$ cat src/rtl/dense_seq_pkg.sv
// dense_seq_pkg: this package holds the state encoding and the sizing helper
// that the dense-layer sequencer uses.
`default_nettype none

package dense_seq_pkg;

  typedef enum logic [1:0] {
    eIDLE   = 2'd0,
    eACCUM  = 2'd1,
    eBIAS   = 2'd2,
    eOUTPUT = 2'd3
  } state_t;

  // Returns max(1, $clog2(n)). A single-neuron layer still needs a one-bit index.
  function automatic int clog2_min1(input int n);
    return (n > 1) ? $clog2(n) : 1;
  endfunction

endpackage

`default_nettype wire

$ cat src/rtl/index_counter.sv
// index_counter: an up-counter with an asynchronous active-low reset,
// a synchronous clear and an increment enable. Clear takes priority.
`default_nettype none

module index_counter #(
  parameter int WIDTH = 4
) (
  input  logic             clk_i,
  input  logic             reset_n_i,
  input  logic             clear_i,
  input  logic             inc_i,
  output logic [WIDTH-1:0] count_o
);

  logic [WIDTH-1:0] count_d;
  logic [WIDTH-1:0] count_q;

  always_comb begin
    count_d = count_q;
    if (clear_i) begin
      count_d = '0;
    end else if (inc_i) begin
      count_d = count_q + WIDTH'(1);
    end
  end

  always_ff @(posedge clk_i or negedge reset_n_i) begin
    if (!reset_n_i) begin
      count_q <= '0;
    end else begin
      count_q <= count_d;
    end
  end

  assign count_o = count_q;

endmodule

`default_nettype wire

$ cat src/rtl/dense_layer_sequencer.sv
// dense_layer_sequencer: this module steps a shared MAC through every input and
// then the bias for each neuron. It presents each result through a valid/ready
// handshake.
`default_nettype none

module dense_layer_sequencer
  import dense_seq_pkg::*;
#(
  parameter int INPUT_SIZE   = 16,
  parameter int LAYER_HEIGHT = 8,
  parameter int ADDR_W       = $clog2(INPUT_SIZE + 1),
  parameter int NEURON_W     = clog2_min1(LAYER_HEIGHT)
) (
  input  logic                clk_i,
  input  logic                reset_n_i,
  input  logic                start_i,
  input  logic                data_valid_i,
  input  logic                out_ready_i,
  output logic [ADDR_W-1:0]   input_addr_o,
  output logic [NEURON_W-1:0] neuron_addr_o,
  output logic                mac_en_o,
  output logic                mac_clear_o,
  output logic                bias_sel_o,
  output logic                result_valid_o,
  output logic                busy_o,
  output logic                done_o
);

  localparam logic [ADDR_W-1:0]   LAST_INPUT  = ADDR_W'(INPUT_SIZE - 1);
  localparam logic [NEURON_W-1:0] LAST_NEURON = NEURON_W'(LAYER_HEIGHT - 1);

  state_t state_d;
  state_t state_q;

  logic                in_idle;
  logic                in_accum;
  logic                in_bias;
  logic                in_output;
  logic                handshake;
  logic                last_input;
  logic                last_neuron;
  logic [ADDR_W-1:0]   input_idx;
  logic [NEURON_W-1:0] neuron_idx;

  assign in_idle     = (state_q == eIDLE);
  assign in_accum    = (state_q == eACCUM);
  assign in_bias     = (state_q == eBIAS);
  assign in_output   = (state_q == eOUTPUT);
  assign handshake   = in_output & out_ready_i;
  assign last_input  = (input_idx == LAST_INPUT);
  assign last_neuron = (neuron_idx == LAST_NEURON);

  always_comb begin
    state_d = state_q;
    case (state_q)
      eIDLE:   if (start_i) state_d = eACCUM;
      eACCUM:  if (data_valid_i && last_input) state_d = eBIAS;
      eBIAS:   state_d = eOUTPUT;
      eOUTPUT: if (out_ready_i) state_d = last_neuron ? eIDLE : eACCUM;
      default: state_d = eIDLE;
    endcase
  end

  always_ff @(posedge clk_i or negedge reset_n_i) begin
    if (!reset_n_i) begin
      state_q <= eIDLE;
    end else begin
      state_q <= state_d;
    end
  end

  // The input index runs on past the last input and reaches INPUT_SIZE, which
  // is the bias slot.
  index_counter #(
    .WIDTH (ADDR_W)
  ) u_input_idx (
    .clk_i     (clk_i),
    .reset_n_i (reset_n_i),
    .clear_i   (in_idle | handshake),
    .inc_i     (in_accum & data_valid_i),
    .count_o   (input_idx)
  );

  index_counter #(
    .WIDTH (NEURON_W)
  ) u_neuron_idx (
    .clk_i     (clk_i),
    .reset_n_i (reset_n_i),
    .clear_i   (in_idle | (handshake & last_neuron)),
    .inc_i     (handshake & ~last_neuron),
    .count_o   (neuron_idx)
  );

  assign input_addr_o   = input_idx;
  assign neuron_addr_o  = neuron_idx;
  assign mac_en_o       = (in_accum & data_valid_i) | in_bias;
  assign mac_clear_o    = in_accum & (input_idx == '0);
  assign bias_sel_o     = in_bias;
  assign result_valid_o = in_output;
  assign busy_o         = ~in_idle;
  assign done_o         = handshake & last_neuron;

endmodule

`default_nettype wire
$ cat config.mk
export PLATFORM = asap7
export DESIGN_NAME = dense_layer_sequencer
export DESIGN_NICKNAME = d
export VERILOG_FILES = /design/src/rtl/dense_seq_pkg.sv /design/src/rtl/index_counter.sv /design/src/rtl/dense_layer_sequencer.sv
export SDC_FILE = /design/constraint.sdc
export NUM_CORES = 1
export LEC_CHECK = 0
export BUFFER_PORTS_ARGS = -buffer_cell BUFx2_ASAP7_75t_R
export CELL_PAD_IN_SITES_DETAIL_PLACEMENT = 2
export CELL_PAD_IN_SITES_GLOBAL_PLACEMENT = 2
export CORE_MARGIN = 1.5
export CORE_UTILIZATION = 31
export CORNER = WC
export CTS_CLUSTER_SIZE = 40
export DETAILED_ROUTE_END_ITERATION = 10
export PLACE_DENSITY_LB_ADDON = 0.08
export SYNTH_ARGS = -nofsm -noshare
export SYNTH_HDL_FRONTEND = slang
export SYNTH_SLANG_ARGS = --single-unit
export TNS_END_PERCENT = 50
$ cat constraint.sdc
# times in ps, capacitances in fF
create_clock -name clk_i -period 630 [get_ports clk_i]
set_clock_uncertainty 10 [all_clocks]
set_input_delay 189 -clock clk_i [delete_from_list [all_inputs] [get_ports clk_i]]
set_output_delay 189 -clock clk_i [all_outputs]
set_load 2 [all_outputs]
==> results of run 1 <==
[worst reg2reg max path: stages, from the launching register on]
cell and delay [ps]:
DFFASRHQNx1 143, BUFx2 67, NAND2x2 28, OR2x2 39, AND2x2 28, AO32x1 35
[flip-flops by register name (all words and copies together), names as in the netlist]
name,flops
u_input_idx.count_o,5
state_q,2
u_neuron_idx.count_o,3
[routing by layer]
| layer | global-route usage, % | wire length (um) | vias up |
|---|---|---|---|
| M6 | 0 | 0 | 0 |
| M1 | - | - | 281 |
| M4 | 1.48 | 15 | 14 |
| M2 | 8.54 | 99 | 419 |
| M7 | 0 | 0 | - |
| M3 | 8.19 | 116 | 37 |
| M5 | 1.77 | 12 | 0 |
[cells in the final DEF (no fill, tap or decap), types with 2 or more instances in the layout]
| cell | instances |
|---|---|
| AND4x1 | 3 |
| INVx2 | 4 |
| XNOR2x2 | 2 |
| BUFx2 | 22 |
| AND2x2 | 4 |
| NAND2x1 | 3 |
| AND3x1 | 5 |
| NOR2x1 | 3 |
| OR2x2 | 3 |
| DFFASRHQNx1 | 10 |
| TIEHIx1 | 10 |
| AO32x1 | 4 |
| INVx1 | 5 |
| AO21x1 | 5 |
| OR4x1 | 2 |
| OAI22x1 | 2 |
[metrics by stage]
step	hold WS, ps	worst slack [ps]	power, mW
finish	84.7	63.4	0.0840
global route	90.5	46.2	0.0882
CTS	86.2	56.6	0.0851
detailed placement	86.6	91.6	0.0762
global placement	85.4	92.8	0.0758
floorplan	79.7	166	0.0705
[area by class of cell]
type	count	area [um^2]	share of cell area, %
clock buffer	3	0.219	1.76
tie	10	0.437	3.52
sequential	10	3.79	30.5
tap	40	1.17	9.38
timing repair buffer	19	1.39	11.1
inverter	11	0.642	5.16
multi-input combinational	44	4.80	38.6
[final timing paths]
| path | cells past startpoint | slack, ps | start | to |
|---|---|---|---|---|
| max | 4 | 63 | state_q[1] | done_o |
| min reg2reg | 1 | 85 | u_input_idx.count_o[3] | u_input_idx.count_o[3] |
| min | 1 | 85 | u_input_idx.count_o[3] | u_input_idx.count_o[3] |
| min in group asynchronous | 1 | 120 | reset_n_i | state_q[1] |
| max reg2reg | 5 | 255 | state_q[0] | state_q[0] |
| max in group asynchronous | 1 | 467 | reset_n_i | u_neuron_idx.count_o[0] |
[power groups by stage]
| stage | Combinational [mW] | Sequential (mW) | Clock, mW |
|---|---|---|---|
| floorplan | 0.0432 | 0.0272 | 0 |
| global placement | 0.0459 | 0.0299 | 0 |
| detailed placement | 0.0462 | 0.0300 | 0 |
| CTS | 0.0464 | 0.0297 | 0.00893 |
| global route | 0.0487 | 0.0301 | 0.00942 |
| finish | 0.0458 | 0.0296 | 0.00857 |
[cell families (layout without fill, tap and decap cells)]
family,count (synthesis),in the layout,synth area share [%]
AND/OR/NAND/NOR,27,27,27.3
buffers and inverters,18,33,14.9
AO/OA/AOI/OAI,14,14,15.1
flip-flops,10,10,37.4
XOR/XNOR,3,3,4.89
other,1,10,0.431
==> summary.txt, run 1 <==
Min path
  – Hold WC Path Type: reg2reg

Worst setup path
  – Crit Path Max Fanout: 8
  – Startpoint types: flip-flop
  – WS Path Type: reg2out
  – CP Buf/Inv Count: 2
  – CP max stage cell: DFFASRHQNx1
  – Crit path cell chain: INVx4 -> NAND2x1 -> NOR2x1 -> BUFx2
  – Worst EP required: 431 ps
  – Crit path arrival time: 368 ps
  – CP endpoint kind: output port
  – Delay-heaviest family, CP: flip-flops
  – Slowest stage delay, CP: about 160 ps

Routing
  – DRT Pass-1 Iters: 2
  – WL/cell: 1.77 um
  – Initial detailed-routing violation count: 6
  – DRT antenna net count: 0
  – Vias: ~750
  – Total wire length: 243 um
  – DRC errors left: 0
  – Routed vias/inst: 5.48

Clock network
  – Sinks on the clock net: 10
  – Worst skew pair latency: ~58 ps
  – Max clock buf depth: 2
  – CTS tree: built
  – CTS H-tree lvls: 1
  – CTS Root Cell: BUFx2
  – Clock buffer count from CTS: 3
  – Clk slew on worst S/H paths: between 20 and 30 ps
  – Post-CTS sizing: 0
  – Setup Buffers After CTS: 0
  – Post-cts hold buffer count: 0

Global route
  – First-pass GRT wire length: ~390 um
  – Vias in the first global route: 778
  – Total grt overflow: 0
  – Tot GR Track Use: 4.10%
  – Largest net degree at the start of global routing: 11

STA
  – Least-Margin Pin Slew: 167 ps
  – Slew HR: 47.9%
  – Fmax achieved: ~1.8 GHz
  – Setup TNS: 0 ps
  – RSZ-0062 raised after global routing: false
  – Slew Limit Fails: 0
  – Fin crit period: 567 ps
  – Finish-stage setup viols: 0
  – Tcrit/Tclk final: 89.9%
  – Final Hold Vio Count: 0

Synthesis
  – Largest area contributor in the netlist: DFFASRHQNx1
  – Most frequent cell after synthesis: DFFASRHQNx1
  – Avg Inst Size Synth: 0.139 um^2
  – Post-Synthesis Cells: 73
  – Async set-reset flop share out of synthesis: between 90% and 100%
  – Yosys top cell area share: 37.4%
  – Yosys cell types: 29
  – Register area share after synthesis: 37.4%
  – Cell area after synthesis: 10.1 um^2
  – Synth warn: 1
  – Synth Flop Type: DFFASRHQNx1
  – Post-synth top cells: DFFASRHQNx1 (10), AND3x1 (5), AO21x1 (5), INVx1 (5)
  – Dominant cells by area after synthesis: DFFASRHQNx1 (37%), AO32x1 (4.6%), AND3x1 (4.3%)
  – Seq cells post-synth: 10

Power
  – Sw Share: between 40 and 50%
  – Clock group share of total power: 10.2%
  – Sequential share of power: 35.2%
  – Switch Pwr: 36.1 uW
  – LEAKAGE: 127 nW
  – Combinational power share: 54.6%
  – VDD IR-drop max: 0.00226 V
  – Internal Power: 47.8 uW
  – Pwr Density: 6760 mW/mm^2

Finish
  – End-of-flow core utilization: roughly two fifths
  – Fin cells: 137
  – Diodes inserted: 0
  – Final net count: 104
  – Fill count: between 200 and 250
  – Post-route design area: approximately 12 um^2
  – Proportion of layout cells with a drive suffix above 1: 42.3%
  – Synthesis-to-layout area growth: 22.6%

Job
  – Total of max-cap violations: 0

Die
  – Die area: between 70 and 80 um^2
  – Core Region: 30.6 um^2
  – Top Ports: 19
  – Die Wd: 8.72 um
  – # rows: 20
  – Die Ht: 8.72 um
  – Initial core utilization: 33.1%

Placement
  – Final GP Congestion: approximately 0.47
  – Placed inst area: between 10 and 15 um^2
  – Dpl cells: 134
  – Port bufs: 18
  – Detailed placer's ending HPWL: slightly below 200 um

Outcome
  – Status: complete, no violations
(Power assumes the default switching activity.)
==> run 2, diff against run 1 <==
- CTS_BUF_LIST: not set -> BUFx8_ASAP7_75t_R
==> run 2 against run 1 <==
Effect of this change:
- register-to-register slack hardly changed
- die area stayed put
- critical path type unchanged
- critical path depth stayed put
- power is 11% higher
- via count is 0.53% lower
==> summary.txt, run 2 (same netlist as run 1, synthesis figures left out) <==
Outcome
  – Status: complete, no violations

Placement
  – Placed inst area: 12.2 um^2
  – Detailed placer's ending HPWL: 196 um
  – Final GP Congestion: 0.474
  – Port bufs: 18

Clock network
  – Sinks on the clock net: 10
  – CTS Root Cell: BUFx8
  – Post-CTS sizing: 0
  – Clk slew on worst S/H paths: 17 ps
  – Max clock buf depth: 2
  – Worst skew pair latency: 59 ps
  – CTS tree: built
  – Setup Buffers After CTS: 0
  – Post-cts hold buffer count: 0
  – CTS H-tree lvls: 1
  – Clock buffer count from CTS: 3

Die
  – Die Wd: around 8.7 um
  – Die area: 76.1 um^2
  – Initial core utilization: 33.1%
  – # rows: 20
  – Die Ht: a little under 9 um
  – Top Ports: 19
  – Core Region: 30.6 um^2

Global route
  – Tot GR Track Use: 4.10%
  – First-pass GRT wire length: 389 um
  – Total grt overflow: 0
  – Vias in the first global route: 775
  – Largest net degree at the start of global routing: 11

Finish
  – Diodes inserted: 0
  – Final net count: 104
  – Most frequent cells in the layout: BUFx2 (19), DFFASRHQNx1 (10), TIEHIx1 (10)
  – Most common cell after layout, fill and taps aside: BUFx2
  – Post-route design area: ~13 um^2
  – Proportion of layout cells with a drive suffix above 1: 42.3%
  – Max FFs per register: 5
  – Synthesis-to-layout area growth: 25.6%

Worst setup path
  – Crit path arrival time: 364 ps
  – Startpoint types: flip-flop
  – Worst EP required: around 430 ps
  – Critical R2R Launch: state_q[0]
  – WS Path Type: reg2out
  – Worst Setup SP: state_q[1]
  – CP endpoint kind: output port
  – Crit Path Max Fanout: 8

STA
  – Setup TNS: 0 ps
  – Fin crit period: around 560 ps
  – Slew Limit Fails: 0
  – RSZ-0062 raised after global routing: false
  – Slew HR: 48.0%
  – Finish-stage setup viols: 0
  – Least-Margin Pin Slew: ~170 ps
  – Final Hold Vio Count: 0
  – Fmax achieved: 1.78 GHz
  – Tcrit/Tclk final: ~89%

Min path
  – Hold WC Path Type: reg2reg
  – Hold path start: u_input_idx.count_o[3]

Routing
  – DRC errors left: 0
  – Vias: 747
  – Routed vias/inst: ~5.5
  – Total wire length: 241 um
  – Initial detailed-routing violation count: 7
  – DRT antenna net count: 0
  – WL/cell: roughly 1.8 um
  – DRT Pass-1 Iters: 2

Job
  – Total of max-cap violations: 0

Power
  – Pwr Density: 7320 mW/mm^2
  – VDD IR-drop max: 0.00275 V
  – LEAKAGE: 134 nW
[run 2: metal layers]
metal	up-vias	global-route usage (%)	wire, um
M7	-	0	0
M6	0	0	0
M5	0	1.77	12
M4	15	1.64	15
M3	34	8.07	113
M2	417	8.54	99
M1	281	-	-
[run 2: final timing paths]
kind / endpoint / slack, ps / depth (start not counted)
max in group asynchronous: u_input_idx.count_o[0] / 469 / 1
hold / removal: u_input_idx.count_o[3] / 85 / 1
setup reg to reg: state_q[0] / 255 / 5
min in group asynchronous: state_q[1] / 123 / 1
hold reg to reg: u_input_idx.count_o[3] / 85 / 1
setup / recovery: done_o / 67 / 4
[run 2: cell type report]
type / count / area [um^2]
clock buffers: 3 / 0.525
fillers: 213 / 17.9
inverters: 11 / 0.642
multi-input cells: 44 / 4.80
flip-flops and latches: 10 / 3.79
well taps: 40 / 1.17
tie cells: 10 / 0.437
repair buffers: 19 / 1.39
[run 2: per-stage QoR]
step / hold slack [ps] / utilization [%] / power [mW] / setup slack, ps / instances
2_1_floorplan: 79.7 / - / 0.0705 / 166 / 82
3_3_place_gp: 85.4 / 39.9 / 0.0758 / 92.8 / 134
3_5_place_dp: 86.6 / 39.9 / 0.0762 / 91.6 / 134
4_1_cts: 86.9 / 41.6 / 0.0943 / 62.3 / 137
5_1_grt: 91.2 / 41.6 / 0.0974 / 53.5 / 137
6_report: 85.4 / 41.6 / 0.0933 / 66.8 / 137
[run 2: where the power goes]
| part | total (mW) | internal, mW | switching, mW |
|---|---|---|---|
| Sequential | 0.0297 | 0.0215 | 0.00821 |
| Clock | 0.0178 | 0.0126 | 0.00519 |
| Combinational | 0.0458 | 0.0226 | 0.0230 |
[run 2: critical path: stages (launching register included)]
cell	delay (ps)
DFFASRHQNx1	151
INVx4	35
NAND2x1	48
NOR2x1	30
BUFx2	38
==> run 3, diff against run 2 <==
- ABC_AREA: not set -> 1
- TNS_END_PERCENT: 50 -> 20
==> run 3 against run 2 <==
Effect of this change:
- setup slack lost 8.7 ps
- highest routed layer unchanged
- global-route usage shrank 0.13 points
- fmax shrank 1.5%
- register-to-register slack lost 56 ps
- power grew 5.7%
- sequential cell count is the same
- first-iteration DRC count grew 110%
- critical path depth is the same
- synthesized cell count grew 21%
- critical path type unchanged
- area after synthesis grew 9.9%
- critical endpoint is now mac_en_o
- sequential share of layout area shrank 3.1 points
- clock power grew 2%
==> summary.txt, run 3 <==
Synthesis
  – Post-synth top cells: NAND2x1 (16), INVx1 (14), NOR2x1 (13)
  – Synth warn: 1
  – Post-Synthesis Cells: 88
  – Async set-reset flop share out of synthesis: 100%
  – Yosys top cell area share: 34.0%
  – Dominant cells by area after synthesis: DFFASRHQNx1 (34%), NAND2x1 (13%), NOR2x1 (10%)
  – Register area share after synthesis: 34.0%
  – Cell area after synthesis: about 11 um^2
  – Seq cells post-synth: 10
  – Avg Inst Size Synth: approximately 0.13 um^2
  – Synth Flop Type: DFFASRHQNx1
  – Most frequent cell after synthesis: NAND2x1
  – Largest area contributor in the netlist: DFFASRHQNx1
  – Yosys cell types: 22

STA
  – RSZ-0062 raised after global routing: false
  – Final Hold Vio Count: 0
  – Finish-stage setup viols: 0
  – Fmax achieved: 1.75 GHz
  – Tcrit/Tclk final: 90.8%
  – Setup TNS: 0 ps
  – Least-Margin Pin Slew: ~160 ps
  – Slew HR: 51.1%
  – Slew Limit Fails: 0
  – Fin crit period: 572 ps

Worst setup path
  – Reg2reg setup slack: 198 ps
  – Worst EP required: around 430 ps
  – Startpoint types: flip-flop
  – CP endpoint kind: output port
  – Crit path arrival time: 373 ps
  – Critical R2R Launch: state_q[0]
  – R2R cell count: 6
  – WS Path Type: reg2out
  – Crit Path Max Fanout: 5
  – FF-to-FF End: u_input_idx.count_o[1]

Power
  – LEAKAGE: ~140 nW
  – Pwr Total: 98.5 uW
  – Pwr Density: between 6000 and 7000 mW/mm^2
  – VDD IR-drop max: 0.00101 V

Clock network
  – CTS tree: built
  – Clk slew on worst S/H paths: 17 ps
  – Setup Buffers After CTS: 0
  – CTS Root Cell: BUFx8
  – Sinks on the clock net: 10
  – Max clock buf depth: 2
  – Clock buffer count from CTS: 3
  – CTS H-tree lvls: 1
  – Worst skew pair latency: 60 ps
  – Post-CTS sizing: 0
  – Post-cts hold buffer count: 0

Routing
  – Total wire length: 237 um
  – Routed length on M2: 95 um
  – DRT antenna net count: 0
  – Initial detailed-routing violation count: 15
  – DRT Pass-1 Iters: 2
  – Routed vias/inst: approximately 5
  – DRC errors left: 0
  – WL M3: 116 um
  – Vias: 803
  – DR WL M4: about 17 um
  – WL/cell: ~1.5 um

Global route
  – Tot GR Track Use: 3.97%
  – First-pass GRT wire length: 397 um
  – Total grt overflow: 0
  – GRT M3 Usage: 8.29%
  – Largest net degree at the start of global routing: 11
  – Global route hottest layer: M3
  – M2 usage: 7.67%
  – Vias in the first global route: 881
  – GR Layer Usage M4: 1.98%

Min path
  – Hold path start: u_neuron_idx.count_o[2]
  – Hold depth: 1
  – Hold WC Path Type: reg2reg
  – Worst hold endpoint: u_neuron_idx.count_o[2]

Die
  – Initial core utilization: between 30% and 40%
  – # rows: 21
  – Die Ht: 9.00 um
  – Die area: approximately 80 um^2
  – Top Ports: 19
  – Core Region: 33.7 um^2
  – Die Wd: between 8 and 9 um

Placement
  – Detailed placer's ending HPWL: between 150 and 200 um
  – Final GP Congestion: around 0.48
  – Port bufs: 18
  – Placed inst area: between 10 and 15 um^2

Finish
  – End-of-flow core utilization: approximately 42%
  – Max FFs per register: 5
  – Synthesis-to-layout area growth: 27.3%
  – Most frequent cells in the layout: BUFx2 (18), NAND2x1 (16), INVx1 (14), NOR2x1 (13)
  – Multi-input gate area: 6.23 um^2
  – Fill count: 235
  – Post-route design area: 14.2 um^2
  – Proportion of layout cells with a drive suffix above 1: about a quarter
  – Flip-flop and latch area: around 3.8 um^2
  – Final net count: 123
  – Diodes inserted: 0
  – Most common cell after layout, fill and taps aside: BUFx2

Outcome
  – Status: complete, no violations

Job
  – Total of max-cap violations: 0
run 3: cell count changes after synthesis, sizes merged, moves of 3 or more:
cell | previous run | this run
AO21 | 5 | 1
AO32 | 4 | 0
AOI21 | 0 | 5
BUF | 7 | 2
INV | 11 | 15
NAND2 | 4 | 17
NOR2 | 3 | 14
NOR3 | 0 | 3
OAI21 | 1 | 6
OR2 | 3 | 0
XNOR2 | 3 | 0
run 3: logic make-up after synthesis:
kind of cell	synth area share, %
buf+inv	9.80
simple gates	39.7
flops	34.0
compound gates	16.1
other cells	0.392
run 3: report_power, final:
part	internal, mW	leakage (nW)	switching (mW)	total (mW)
logic	0.0212	105	0.0309	0.0522
clock network	0.0126	9.90	0.00558	0.0182
registers	0.0188	21.2	0.00926	0.0281
run 3: final cells by class:
| type | count | area share (%) |
|---|---|---|
| inverter | 15 | 4.83 |
| sequential | 10 | 26.7 |
| tie | 10 | 3.08 |
| timing repair buffer | 18 | 9.24 |
| clock buffer | 3 | 3.70 |
| multi-input combinational | 60 | 43.8 |
| tap | 42 | 8.62 |
run 3: worst max-delay path by stage:
stage / from / to / slack [ps] / cells past startpoint
after floorplan: out_ready_i / done_o / 185 / 2
after global placement: out_ready_i / done_o / 115 / 4
after detailed placement: out_ready_i / done_o / 113 / 4
after CTS: state_q[0] / mac_en_o / 57 / 4
after global routing: state_q[0] / mac_en_o / 48 / 4
final: state_q[0] / mac_en_o / 58 / 4
run 3: worst max-delay path, cell delays in order (launching register included):
cell         delay [ps]
DFFASRHQNx1         137
INVx1                68
NOR2x1               34
AO21x1               40
BUFx2                33
run 3: stage by stage:
step                      setup WS, ps  std cells  hold slack, ps
final                             58.0        158            79.2
after global routing              47.7        158            83.4
after global placement             115        155            79.4
after detailed placement           113        155            79.6
after floorplan                    185         97            74.8
after CTS                         57.3        158            80.1
run 3: routing by layer:
metal | vias up | share of wire, %
M7 | - | 0
M6 | 0 | 0
M3 | 26 | 49
M4 | 13 | 7.2
M5 | 0 | 3.4
M1 | 322 | -
M2 | 442 | 40
